--- src/rtl/gimbal_tx_sched.sv ---
// gimbal_tx_sched: captures target coordinates, converts them to pan/tilt angle bytes
// and sends one framed packet per tick over a shared, flow-controlled byte UART.
module gimbal_tx_sched #(
    parameter int         Z_MUL        = 56,
    parameter int         Z_SHIFT      = 10,
    parameter int         X_MUL        = 40,
    parameter int         X_DIV        = 720,
    parameter logic [7:0] HDR_BYTE     = 8'hA5,
    parameter int         BUSY_TIMEOUT = 65535
) (
    input  logic        clk,
    input  logic        rst,
    input  logic [10:0] x_coor,
    input  logic [9:0]  y_coor,
    input  logic        coor_valid_flag,
    input  logic        tick,
    input  logic        tx_busy,
    output logic [7:0]  tx_data,
    output logic        tx_en,
    output logic        frame_done,
    output logic        tx_err,
    output logic [7:0]  ovr_cnt
);
    localparam int              TO_W    = $clog2(BUSY_TIMEOUT + 1);
    localparam logic [TO_W-1:0] TO_LAST = TO_W'(BUSY_TIMEOUT - 1);
    localparam logic [16:0]     DIV17   = 17'(X_DIV);

    typedef enum logic [1:0] {S_IDLE, S_CALC, S_SEND, S_WAIT} state_t;

    state_t          r_state;
    logic [10:0]     r_hold_x;
    logic [9:0]      r_hold_y;
    logic            r_fresh;
    logic            r_pending;
    logic [9:0]      r_work_y;
    logic [7:0]      r_status;
    logic [7:0]      r_angle_z;
    logic [7:0]      r_angle_x;
    logic [15:0]     r_num;
    logic [15:0]     r_rem;
    logic [6:0]      r_quot;
    logic [4:0]      r_calc_cnt;
    logic [2:0]      r_idx;
    logic            r_skip;
    logic [TO_W-1:0] r_to_cnt;
    logic [7:0]      r_tx_data;
    logic            r_tx_en;
    logic            r_frame_done;
    logic            r_tx_err;
    logic [7:0]      r_ovr_cnt;

    // A valid pulse coinciding with the snapshot wins over the hold registers.
    logic [10:0] w_snap_x;
    logic [9:0]  w_snap_y;
    logic [31:0] w_z_prod;
    logic [7:0]  w_angle_z;
    logic [15:0] w_num;
    logic [16:0] w_rem_shift;
    logic [16:0] w_rem_sub;
    logic [16:0] w_rem_next;
    logic        w_ge;
    logic [7:0]  w_chk;
    logic [7:0]  w_byte;

    assign w_snap_x    = coor_valid_flag ? x_coor : r_hold_x;
    assign w_snap_y    = coor_valid_flag ? y_coor : r_hold_y;
    assign w_z_prod    = 32'(Z_MUL) * 32'(w_snap_x);
    assign w_angle_z   = 8'(w_z_prod >> Z_SHIFT);
    assign w_num       = 16'(X_MUL) * 16'(r_work_y);
    assign w_rem_shift = {r_rem, r_num[15]};
    assign w_ge        = (w_rem_shift >= DIV17);
    assign w_rem_sub   = w_rem_shift - DIV17;
    assign w_rem_next  = w_ge ? w_rem_sub : w_rem_shift;
    assign w_chk       = r_status + r_angle_z + r_angle_x;

    always_comb begin
        w_byte = w_chk;
        case (r_idx)
            3'd0:    w_byte = HDR_BYTE;
            3'd1:    w_byte = r_status;
            3'd2:    w_byte = r_angle_z;
            3'd3:    w_byte = r_angle_x;
            default: w_byte = w_chk;
        endcase
    end

    always_ff @(posedge clk) begin
        if (rst) begin
            r_state      <= S_IDLE;
            r_hold_x     <= '0;
            r_hold_y     <= '0;
            r_fresh      <= 1'b0;
            r_pending    <= 1'b0;
            r_work_y     <= '0;
            r_status     <= '0;
            r_angle_z    <= '0;
            r_angle_x    <= '0;
            r_num        <= '0;
            r_rem        <= '0;
            r_quot       <= '0;
            r_calc_cnt   <= '0;
            r_idx        <= '0;
            r_skip       <= 1'b0;
            r_to_cnt     <= '0;
            r_tx_data    <= '0;
            r_tx_en      <= 1'b0;
            r_frame_done <= 1'b0;
            r_tx_err     <= 1'b0;
            r_ovr_cnt    <= '0;
        end else begin
            r_tx_en      <= 1'b0;
            r_frame_done <= 1'b0;
            r_tx_err     <= 1'b0;

            if (coor_valid_flag) begin
                r_hold_x <= x_coor;
                r_hold_y <= y_coor;
                r_fresh  <= 1'b1;
            end

            // One request is queued while busy; further ones are counted as dropped.
            if (tick && r_state != S_IDLE) begin
                if (!r_pending)
                    r_pending <= 1'b1;
                else if (r_ovr_cnt != 8'hFF)
                    r_ovr_cnt <= r_ovr_cnt + 8'd1;
            end

            case (r_state)
                S_IDLE: begin
                    if (tick || r_pending) begin
                        r_work_y   <= w_snap_y;
                        r_angle_z  <= w_angle_z;
                        r_status   <= {7'b0, coor_valid_flag | r_fresh};
                        r_fresh    <= 1'b0;
                        r_pending  <= 1'b0;
                        r_calc_cnt <= '0;
                        r_state    <= S_CALC;
                    end
                end
                S_CALC: begin
                    r_calc_cnt <= r_calc_cnt + 5'd1;
                    if (r_calc_cnt == 5'd0) begin
                        r_num  <= w_num;
                        r_rem  <= '0;
                        r_quot <= '0;
                    end else begin
                        // Restoring division: one quotient bit per cycle, MSB first.
                        r_num  <= {r_num[14:0], 1'b0};
                        r_rem  <= 16'(w_rem_next);
                        r_quot <= {r_quot[5:0], w_ge};
                        if (r_calc_cnt == 5'd16) begin
                            r_angle_x <= {r_quot, w_ge};
                            r_idx     <= '0;
                            r_to_cnt  <= '0;
                            r_state   <= S_SEND;
                        end
                    end
                end
                S_SEND: begin
                    if (!tx_busy) begin
                        r_tx_data <= w_byte;
                        r_tx_en   <= 1'b1;
                        r_to_cnt  <= '0;
                        r_skip    <= 1'b1;
                        r_state   <= S_WAIT;
                    end else if (r_to_cnt == TO_LAST) begin
                        r_tx_err <= 1'b1;
                        r_state  <= S_IDLE;
                    end else begin
                        r_to_cnt <= r_to_cnt + 1'b1;
                    end
                end
                S_WAIT: begin
                    r_skip <= 1'b0;
                    if (!r_skip && !tx_busy) begin
                        if (r_idx == 3'd4) begin
                            r_frame_done <= 1'b1;
                            r_state      <= S_IDLE;
                        end else begin
                            r_idx   <= r_idx + 3'd1;
                            r_state <= S_SEND;
                        end
                    end else if (r_to_cnt == TO_LAST) begin
                        r_tx_err <= 1'b1;
                        r_state  <= S_IDLE;
                    end else begin
                        r_to_cnt <= r_to_cnt + 1'b1;
                    end
                end
                default: r_state <= S_IDLE;
            endcase
        end
    end

    assign tx_data    = r_tx_data;
    assign tx_en      = r_tx_en;
    assign frame_done = r_frame_done;
    assign tx_err     = r_tx_err;
    assign ovr_cnt    = r_ovr_cnt;
endmodule
--- config.mk ---
export PLATFORM = asap7
export DESIGN_NAME = gimbal_tx_sched
export DESIGN_NICKNAME = d
export VERILOG_FILES = /design/src/rtl/gimbal_tx_sched.sv
export SDC_FILE = /design/constraint.sdc
export NUM_CORES = 1
export LEC_CHECK = 0
export ABC_AREA = 1
export BUFFER_PORTS_ARGS = -buffer_cell BUFx3_ASAP7_75t_R
export CAP_MARGIN = 40
export CORE_ASPECT_RATIO = 0.8
export CORE_MARGIN = 1.2
export CORE_UTILIZATION = 39
export CORNER = TC
export CTS_CLUSTER_SIZE = 10
export DETAILED_ROUTE_END_ITERATION = 7
export PLACE_DENSITY = 0.6
export SLEW_MARGIN = 0
export SYNTH_ARGS = -nofsm -noshare
export SYNTH_HDL_FRONTEND = slang
export SYNTH_SLANG_ARGS = --single-unit
--- constraint.sdc ---
# times in ps, capacitances in fF
create_clock -name clk -period 589 [get_ports clk]
set_input_delay 117.8 -clock clk [delete_from_list [all_inputs] [get_ports clk]]
set_output_delay 117.8 -clock clk [all_outputs]
set_load 3 [all_outputs]
==> results of run 1 <==
## worst max-delay path: cells and delay by family
family / cells / cell delay [ps]
xor gates and xnor gates: 1 / 55
and+or+nand+nor: 4 / 100
adders and majority gates: 1 / 83
buffers and inverters: 2 / 61
AOI/OAI and AO/OA: 3 / 54
## cells in the final DEF (no fill, tap or decap), types with 2 or more instances in the layout
| cell | instances |
|---|---|
| OAI22x1 | 8 |
| XNOR2x1 | 2 |
| OA22x2 | 9 |
| AND2x2 | 55 |
| NAND2x1 | 80 |
| AO21x1 | 79 |
| OR3x1 | 11 |
| XNOR2x2 | 6 |
| OAI21x1 | 25 |
| AND3x1 | 35 |
| OA21x2 | 40 |
| INVx2 | 6 |
| NAND3x1 | 5 |
| INVx5 | 4 |
| AO221x1 | 4 |
| FAx1 | 13 |
| OR2x2 | 4 |
| AOI21x1 | 52 |
| DFFHQNx1 | 131 |
| INVx6 | 2 |
| AND2x4 | 3 |
| NOR2x2 | 5 |
| INVx3 | 2 |
| BUFx24 | 4 |
| AO22x1 | 10 |
| AND4x1 | 3 |
| AOI221x1 | 4 |
| BUFx3 | 50 |
| OA211x2 | 21 |
| BUFx10 | 18 |
| INVx1 | 140 |
| AO32x1 | 4 |
| XOR2x2 | 20 |
| AND5x1 | 3 |
| NOR2x1 | 73 |
## logic make-up after synthesis
logic type / after synthesis / synth area share [%]
simple gates: 279 / 23.2
buf+inv: 194 / 9.47
compound gates: 260 / 26.1
xor+xnor: 28 / 4.10
flops: 131 / 34.6
fa+ha+maj: 14 / 2.52
## worst min path at each step
stage / end / slack [ps] / depth (start not counted)
3_3_place_gp: ovr_cnt[6]$_SDFFE_PP0P_ / 57 / 1
6_report: ovr_cnt[6]$_SDFFE_PP0P_ / 57 / 1
3_5_place_dp: ovr_cnt[6]$_SDFFE_PP0P_ / 57 / 1
5_1_grt: r_hold_y[6]$_SDFF_PP0_ / 60 / 2
2_1_floorplan: ovr_cnt[6]$_SDFFE_PP0P_ / 54 / 1
4_1_cts: ovr_cnt[6]$_SDFFE_PP0P_ / 57 / 1
## registers in the layout, indices dropped and copies added (netlist names), 10 cells and up
register / cells
r_num: 13
r_to_cnt: 16
r_rem: 16
r_work_y: 10
r_hold_y: 10
r_hold_x: 11
## metal layers
metal	wire, µm	GRT usage [%]
M2	848	15.9
M3	856	11.8
M4	129	2.06
M5	38	1.43
M6	0	0
M7	0	0
## stage by stage
| step | utilization (%) | setup WS, ps | power (mW) | hold slack (ps) |
|---|---|---|---|---|
| 2_1_floorplan | - | 81.5 | 0.539 | 54.1 |
| 3_3_place_gp | 41.0 | 99.4 | 0.558 | 57.2 |
| 3_5_place_dp | 41.0 | 91.7 | 0.559 | 56.7 |
| 4_1_cts | 43.4 | 179 | 0.887 | 56.8 |
| 5_1_grt | 43.4 | 158 | 0.908 | 59.5 |
| 6_report | 43.4 | 176 | 0.880 | 56.8 |
## final cells by class
type	instances	area, µm²	share of cell area, %
multi-input cells	581	61.7	51.1
clock inverters	8	1.04	0.857
inverters	148	6.63	5.49
clock buffers	24	5.60	4.64
well taps	110	3.21	2.66
repair buffers	50	4.37	3.62
flip-flops and latches	131	38.2	31.6
## power groups by stage
stage | clock, mW | combinational [mW] | sequential, mW
final | 0.331 | 0.232 | 0.317
after global routing | 0.344 | 0.246 | 0.318
after CTS | 0.336 | 0.234 | 0.317
after detailed placement | 0 | 0.233 | 0.326
after global placement | 0 | 0.232 | 0.326
after floorplan | 0 | 0.219 | 0.321
==> flow_summary.yaml, run 1 <==
outcome:
  status: "finished, final reports clean"
cells_and_area:
  fillers: 1379
  fin_nets: 968
  drive_above_1_share_pct: 27.3
  final_design_area_no_fill_um2: 121
  syn2layout_area_growth_pct: 9.42
  finalNonFillerCells: 1052
  antenna_cells: 0
floorplan:
  die_area_um2: 370
  die_x_um: 21.2
  die_h_um: 17.4
  coreArea_um2: 278
  ios: 45
  initial_core_util_pct: 39.7
  num_rows: 55
clocking:
  clock_latency_ps: 86
  cts_root_buf: "BUFx4"
  cts_setup_buffers: 0
  cts_resized: 0
  htreeDepth: 4
  cts.sinks: 131
  cts.clk_slew.worst_paths_ps: 15
  cts_tree: "done"
  cts.path.max_buffers: 2
  cts_buffers: 17
  holdBufCountCts: 0
timing:
  tightestPinTransition_ps: 155
  maxSlewHeadroom_pct: 51.5
  skew_ps: 6.43
  fin_crit_ps: 413
  setup_viol: 0
  setup-tns-final_ps: 0
  grt_setup_unrepaired: "false"
  timing.fmax_mhz: 2420
  slew_violations: 0
  finalHoldViolCount: 0
  min_period_over_period_pct: 70.1
critical_path:
  cp-start-kind: "input pin"
  reg2reg_from: "r_state[1]$_SDFFE_PP0P_"
  arrival_ps: 477
  required_ps: 653
  worstSetupStartpoint: "coor_valid_flag"
  rrSetupSlack_ps: 202
  path_common_cell: "AND2x2"
  cpPeakStageDelay_ps: 83
  path_cells: "BUFx3, NAND2x1, OA21x2, INVx1, FAx1, XOR2x2, AND2x2, AND3x1, AND2x2, OAI21x1, AOI21x1"
  worstSetupPathType: "in -> reg"
  r2r-end: "r_to_cnt[1]$_SDFFE_PP0P_"
  critPathCapture: "r_angle_z[5]$_SDFFE_PP0P_"
  cp_slowest_cell: "FAx1"
  r2r_cells: 9
  critPathMaxFanout: 22
  crit_path_end_kind: "flip-flop"
pwr:
  power_density_nw_per_um2: 7290
  power_frac_seq_pct: 36.0
  internal_power_uw: 610
  ir_worst_vdd_mv: 2.17
  pwr-share-comb_pct: 26.3
  netSwitchingPower_uw: 270
  swShare_pct: 30.7
  total_leakage_power_nw: 109
  p_clk_share_pct: 37.6
drt:
  ant_nets: 0
  drc: 0
  route.detailed.wl_per_inst_um: 1.78
  drt_iter0_drc: 152
  viasPerCell: 6.77
  firstDrtPassIters: 4
  routed_wirelength_um: 1870
  vias: 7125
yosys:
  ys_seq_area_share_pct: 34.6
  syn_area_um2: 110
  yosysMostFrequentCell: "INVx1"
  synth_cells: 906
  yosysWarnings: 1
  synth-seq-cells: 131
  yosys.area.top_type: "DFFHQNx1"
  avgSynthCellArea_um2: 0.122
  yosysTopAreaCellShare_pct: 34.6
  ys.flop_type: "DFFHQNx1"
  synthTopCellsByArea: "DFFHQNx1, NAND2x1, AO21x1, NOR2x1, INVx1"
  postSynthNetCount: 945
  async_flop_share_pct: 0
  synth_cell_type_count: 43
  ys_top_cells_by_count: "INVx1, DFFHQNx1, NAND2x1"
placed_design:
  place.gp.congestion: 0.534
  detailed_place_hpwl_um: 1370
  dpl-instance-area_um2: 114
  port_buffers: 44
  dp.cells: 1020
grt:
  track_usage_pct: 6.40
  grt_start_max_net_pins: 41
  grt_overflow: 0
  grt_pass1_wl_um: 3160
  grt_pass1_vias: 6798
min_path:
  hold_start: "ovr_cnt[7]$_SDFFE_PP0P_"
  timing.hold.worst.class: "reg -> reg"
run:
  maxCapViolCount: 0
No activity file was read; power rests on OpenSTA's default activity.
==> inputs of run 2 (changes only) <==
Settings changed: ABC_AREA 1 to 0, PLACE_DENSITY 0.6 to 0.62.
Clock period 589 ps to 355 ps, I/O delays scaled along.
==> run 2 against run 1 <==
Design area up 5.0%; via count up 4.8%; combinational power up 29%; sequential cell count unchanged; sequential share of layout area down 1.5 points; power up 47%; the run now ends with setup timing unresolved; wire length up 3.4%; largest power group unchanged.
==> flow_summary.yaml, run 2 <==
critical_path:
  reg2reg_from: "r_hold_x[4]$_SDFF_PP0_"
  cp-start-kind: "flip-flop"
  arrival_ps: 449
  cpPeakStageDelay_ps: 52
  r2r-end: "r_angle_z[3]$_SDFFE_PP0P_"
  required_ps: 425
  rrSetupSlack_ps: -25
  worstSetupPathType: "reg -> reg"
  critical_path_depth: 12
  crit_family: "compound AO/OA/AOI/OAI gates"
  critPathCapture: "r_angle_z[3]$_SDFFE_PP0P_"
  crit_path_end_kind: "flip-flop"
  critPathMaxFanout: 4
  cp.buffers_inverters: 2
  cp_slowest_cell: "DFFHQNx1"
  r2r_cells: 12
  worstSetupStartpoint: "r_hold_x[4]$_SDFF_PP0_"
  path_cells: "NOR2x1, AO21x2, FAx1, BUFx3, XNOR2x2, AOI21x1, AND3x1, NAND2x1, OA21x2, BUFx6f, XNOR2x2, OA21x2"
placed_design:
  place.gp.congestion: 0.555
  detailed_place_hpwl_um: 1410
  dpl-instance-area_um2: 120
  port_buffers: 44
drt:
  ant_nets: 0
  drt_iter0_drc: 218
  vias: 7464
  viasPerCell: 6.98
  routed_wirelength_um: 1940
  firstDrtPassIters: 4
  route.detailed.wl_per_inst_um: 1.81
  drc: 0
floorplan:
  coreArea_um2: 272
  ios: 45
  die_area_um2: 367
  die_h_um: 17.4
  num_rows: 54
  die_x_um: 21.1
  initial_core_util_pct: 40.2
timing:
  maxSlewHeadroom_pct: 59.1
  grt_setup_unrepaired: "true"
  holdWs_ps: 18.8
  setup-tns-final_ps: -174
  min_period_over_period_pct: 107
  setup_viol: 13
  slew_violations: 0
  finalHoldViolCount: 0
  skew_ps: 5.30
  timing.fmax_mhz: 2630
  fin_crit_ps: 380
  tightestPinTransition_ps: 131
  setup_ws_ps: -24.6
run:
  maxCapViolCount: 0
yosys:
  yosysWarnings: 1
  synthTopCellsByArea: "DFFHQNx1, OA211x2, OA21x2, NAND2x1, XNOR2x2"
  yosys.area.top_type: "DFFHQNx1"
  yosysMostFrequentCell: "DFFHQNx1"
  postSynthNetCount: 887
  synth_adder_area_share_pct: 4.10
  ys_seq_area_share_pct: 34.9
  synth_cells: 848
  syn_area_um2: 109
  synth_xor_area_share_pct: 7.50
  synth_compound_area_share_pct: 24.1
  async_flop_share_pct: 0
  synthSimpleGateAreaFrac_pct: 22.0
  avgSynthCellArea_um2: 0.129
  synth_comb_area_leader: "compound AO/OA/AOI/OAI gates"
  synth_cell_type_count: 41
  ys_top_cells_by_count: "DFFHQNx1, INVx1, BUFx2, NAND2x1, OA21x2"
  ys.flop_type: "DFFHQNx1"
  yosysTopAreaCellShare_pct: 34.9
  synth-seq-cells: 131
pwr:
  total_leakage_power_nw: 124
  power_density_nw_per_um2: 10200
  ir_worst_vdd_mv: 3.55
clocking:
  holdBufCountCts: 0
  cts_tree: "done"
  cts_root_buf: "BUFx4"
  cts.clk_slew.worst_paths_ps: 15
  htreeDepth: 4
  cts.path.max_buffers: 2
  clock_latency_ps: 84
  cts_buffers: 17
  cts.sinks: 131
cells_and_area:
  layout_commonest_cell: "BUFx3"
  syn2layout_area_growth_pct: 15.9
  final_design_area_no_fill_um2: 127
  drive_above_1_share_pct: 44.6
  fin_nets: 987
  reg_top3: "r_rem (16), r_to_cnt (16), r_num (13)"
  mostFrequentLayoutCells: "BUFx3, DFFHQNx1, INVx1"
  post-route-util_pct: 46.6
  antenna_cells: 0
  fillers: 1356
grt:
  grt_overflow: 0
  grt_pass1_wl_um: 3210
  grt_pass1_vias: 6670
  grt_start_max_net_pins: 40
  track_usage_pct: 6.52
outcome:
  status: "complete, but fails checks"
  violations: "setup timing"
min_path:
  timing.hold.worst.class: "in -> reg"
[run 2: cell count changes in the layout (fill, tap and decap cells not counted), moves of 15 or more]
cell,before,now
XNOR2x2,6,28
OA21x2,40,55
AO21x1,79,47
OA211x2,21,52
NOR2x1,73,49
OR3x1,11,43
OR2x2,4,19
AOI21x1,52,9
INVx1,140,74
BUFx3,50,137
NAND2x1,80,56
[run 2: power breakdown]
group,leakage [nW],internal [mW],switching [mW]
Sequential,29.1,0.467,0.0179
Clock,8.67,0.331,0.180
Combinational,86.4,0.166,0.134
[run 2: worst min-delay path by stage]
stage                            from                      to  slack [ps]  depth (start not counted)
6_report                    y_coor[4]  r_hold_y[4]$_SDFF_PP0_          19                          2
3_3_place_gp   r_num[15]$_SDFFE_PP0P_  r_num[15]$_SDFFE_PP0P_          58                          1
4_1_cts                     y_coor[3]  r_hold_y[3]$_SDFF_PP0_          15                          2
2_1_floorplan  r_num[15]$_SDFFE_PP0P_  r_num[15]$_SDFFE_PP0P_          55                          1
5_1_grt                     y_coor[3]  r_hold_y[3]$_SDFF_PP0_          12                          2
3_5_place_dp   r_num[15]$_SDFFE_PP0P_  r_num[15]$_SDFFE_PP0P_          57                          1
[run 2: repair_timing]
item	in CTS	in global routing
gates resized for setup	2	0
pin swaps	27	8
setup endpoints to repair	13	14
setup buffers	9	3
[run 2: through the flow]
step | setup slack, ps | power, mW | instances
2_1_floorplan | -95.0 | 0.727 | 848
3_3_place_gp | -83.1 | 0.786 | 1025
3_5_place_dp | -90.0 | 0.787 | 1025
4_1_cts | -29.7 | 1.30 | 1066
5_1_grt | -40.7 | 1.33 | 1069
6_report | -24.6 | 1.30 | 1069
[run 2: area by class of cell]
| cell class | instances | area [µm²] | area share [%] |
|---|---|---|---|
| Tap cell | 108 | 3.15 | 2.48 |
| Clock inverter | 3 | 0.219 | 0.172 |
| Multi-Input combinational cell | 575 | 63.2 | 49.9 |
| Inverter | 82 | 3.76 | 2.97 |
| Timing Repair Buffer | 141 | 12.6 | 9.91 |
| Clock buffer | 29 | 5.72 | 4.51 |
| Sequential cell | 131 | 38.2 | 30.1 |
[run 2: per-layer routing]
metal / routed length (µm) / vias up / part of all wire [%] / track usage [%]
M3: 821 / 284 / 42 / 10.9
M6: 0 / 0 / 0 / 0
M5: 29 / 0 / 1.5 / 1.44
M2: 953 / 4099 / 49 / 17.4
M4: 131 / 23 / 6.8 / 2.34
M1: - / 3058 / - / -
M7: 0 / - / 0 / 0
[run 2: logic make-up after synthesis]
kind of cell | count (synthesis)
adder cells (fa/ha/maj) | 27
flip-flops | 131
AND/OR/NAND/NOR | 268
AO/OA/AOI/OAI | 229
XOR/XNOR | 51
buffers and inverters | 142
==> inputs of run 3 (changes only) <==
Settings changed: MAX_ROUTING_LAYER set to M5.
==> run 3 against run 2 <==
The flow still finishes with violations (setup timing); non-clock buffer count rose by 4; critical path depth did not move; power rose by 0.21%; count of clock-buffer cells in the layout did not move; register-to-register slack barely moved; sequential power barely moved; maximum frequency rose by 0.11%; sequential share of layout area fell by 0.090 points; critical path type unchanged; critical endpoint is now r_angle_z[5]$_SDFFE_PP0P_.
==> flow_summary.yaml, run 3 (synthesized netlist as in run 2, its figures left out) <==
outcome:
  status: "complete, but fails checks"
  violations: "setup timing"
min_path:
  hold_end: "r_hold_y[3]$_SDFF_PP0_"
  timing.hold.worst.class: "in -> reg"
  hold_start: "y_coor[3]"
  min_path_cells: 2
floorplan:
  initial_core_util_pct: 40.2
  coreArea_um2: 272
  ios: 45
  die_x_um: 21.1
  die_area_um2: 367
  num_rows: 54
  die_h_um: 17.4
clocking:
  cts_tree: "done"
  cts.path.max_buffers: 2
  clock_latency_ps: 84
  htreeDepth: 4
  cts_buffers: 17
  cts_root_buf: "BUFx4"
  holdBufCountCts: 0
  cts.sinks: 131
  cts.clk_slew.worst_paths_ps: 15
timing:
  finalHoldViolCount: 0
  timing.fmax_mhz: 2640
  maxSlewHeadroom_pct: 55.6
  fin_crit_ps: 379
  setup_viol: 13
  min_period_over_period_pct: 107
  skew_ps: 5.16
  setup_ws_ps: -24.2
  tightestPinTransition_ps: 142
  slew_violations: 0
  grt_setup_unrepaired: "true"
  setup-tns-final_ps: -173
placed_design:
  detailed_place_hpwl_um: 1410
  port_buffers: 44
  place.gp.congestion: 0.595
  dp.cells: 1025
pwr:
  pwr-share-comb_pct: 23.3
  power_frac_seq_pct: 37.3
  swShare_pct: 25.7
  netSwitchingPower_uw: 333
  internal_power_uw: 965
  ir_worst_vdd_mv: 3.89
  power_density_nw_per_um2: 10200
  p_clk_share_pct: 39.4
  total_leakage_power_nw: 125
critical_path:
  rrSetupSlack_ps: -24
  crit_family: "simple AND/OR/NAND/NOR gates"
  r2r_cells: 12
  cpPeakStageDelay_ps: 52
  critPathMaxFanout: 4
  path_common_cell: "NAND2x1"
  cp.buffers_inverters: 1
  worstSetupPathType: "reg -> reg"
  arrival_ps: 452
  cp-start-kind: "flip-flop"
  reg2reg_from: "r_hold_x[4]$_SDFF_PP0_"
  path_cells: "NOR2x1, AO21x2, FAx1, BUFx3, XNOR2x2, AOI21x1, AND3x1, NAND2x1, OA21x2, OR4x1, NAND2x1, AOI221x1"
  required_ps: 427
  crit_path_end_kind: "flip-flop"
  r2r-end: "r_angle_z[5]$_SDFFE_PP0P_"
  cp_slowest_cell: "DFFHQNx1"
cells_and_area:
  drive_above_1_share_pct: 45.1
  multi_input_area_um2: 63.2
  mostFrequentLayoutCells: "BUFx3, DFFHQNx1, INVx1"
  seqCellArea_um2: 38.2
  finalNonFillerCells: 1073
  fin_nets: 991
  syn2layout_area_growth_pct: 16.3
  fillers: 1351
  reg_top3: "r_rem (16), r_to_cnt (16), r_num (13)"
  antenna_cells: 0
  layout_commonest_cell: "BUFx3"
drt:
  ant_nets: 0
  route.detailed.wl_per_inst_um: 1.81
  vias: 7378
  drc: 0
  firstDrtPassIters: 4
  routed_wirelength_um: 1940
  drt_iter0_drc: 178
  viasPerCell: 6.88
grt:
  grt_pass1_vias: 6671
  track_usage_pct: 8.51
  grt_pass1_wl_um: 3220
  grt_overflow: 0
  grt_start_max_net_pins: 40
run:
  maxCapViolCount: 0
## run 3: cell count changes in the layout (fill, tap and decap cells not counted)
cell / delta
BUFx3: +4
INVx1: -2
INVx2: +2
## run 3: how the worst max path moves through the flow
stage	end	start	slack (ps)	depth (start not counted)
floorplan	r_angle_z[5]$_SDFFE_PP0P_	coor_valid_flag	-95	15
global placement	r_angle_z[5]$_SDFFE_PP0P_	coor_valid_flag	-83	13
detailed placement	r_angle_z[5]$_SDFFE_PP0P_	coor_valid_flag	-89	13
CTS	r_angle_z[5]$_SDFFE_PP0P_	r_hold_x[4]$_SDFF_PP0_	-30	12
global route	r_angle_z[6]$_SDFFE_PP0P_	r_hold_x[4]$_SDFF_PP0_	-40	10
finish	r_angle_z[5]$_SDFFE_PP0P_	r_hold_x[4]$_SDFF_PP0_	-24	12
## run 3: worst reg2reg max path: stages, from the launching register on
cell      delay (ps)
DFFHQNx1          52
NOR2x1            14
AO21x2            37
FAx1              51
BUFx3             28
XNOR2x2           37
AOI21x1           16
AND3x1            28
NAND2x1            9
OA21x2            28
OR4x1             40
NAND2x1           14
AOI221x1          15
## run 3: per-stage QoR
step           worst slack, ps  power, mW  area [µm²]  utilization [%]  hold WS (ps)
6_report                 -24.2       1.30         127             46.7          18.1
5_1_grt                  -39.6       1.33         127             46.7          11.4
4_1_cts                  -29.7       1.30         127             46.5          14.1
3_5_place_dp             -89.0      0.787         120             44.0          57.5
3_3_place_gp             -83.2      0.786         120             44.0          57.7
2_1_floorplan            -95.0      0.727         110                -          55.5
## run 3: layout make-up
type | instances | area share (%)
clock buffers | 29 | 4.49
clock inverters | 3 | 0.172
inverters | 82 | 2.98
multi-input cells | 575 | 49.7
flip-flops and latches | 131 | 30.0
well taps | 108 | 2.48
repair buffers | 145 | 10.2
## run 3: repair_timing
item,CTS,global route
pin swaps,24,20
gates resized for setup,4,1
endpoints found under the setup margin,13,14
hold endpoints to repair,0,0
gates cloned,0,0
setup buffers,9,7
## run 3: layer usage
metal	vias to the layer above	global-route usage [%]	routed length, µm
M2	4015	17.6	958
M5	0	1.53	33
M7	-	-	0
M6	0	-	0
M3	270	10.9	814
M4	26	2.17	133
M1	3067	-	-
## run 3: power groups by stage
| stage | combinational, mW | sequential (mW) | clock, mW |
|---|---|---|---|
| floorplan | 0.233 | 0.495 | 0 |
| global placement | 0.288 | 0.498 | 0 |
| detailed placement | 0.289 | 0.498 | 0 |
| CTS | 0.297 | 0.485 | 0.516 |
| global route | 0.318 | 0.486 | 0.530 |
| finish | 0.302 | 0.485 | 0.511 |
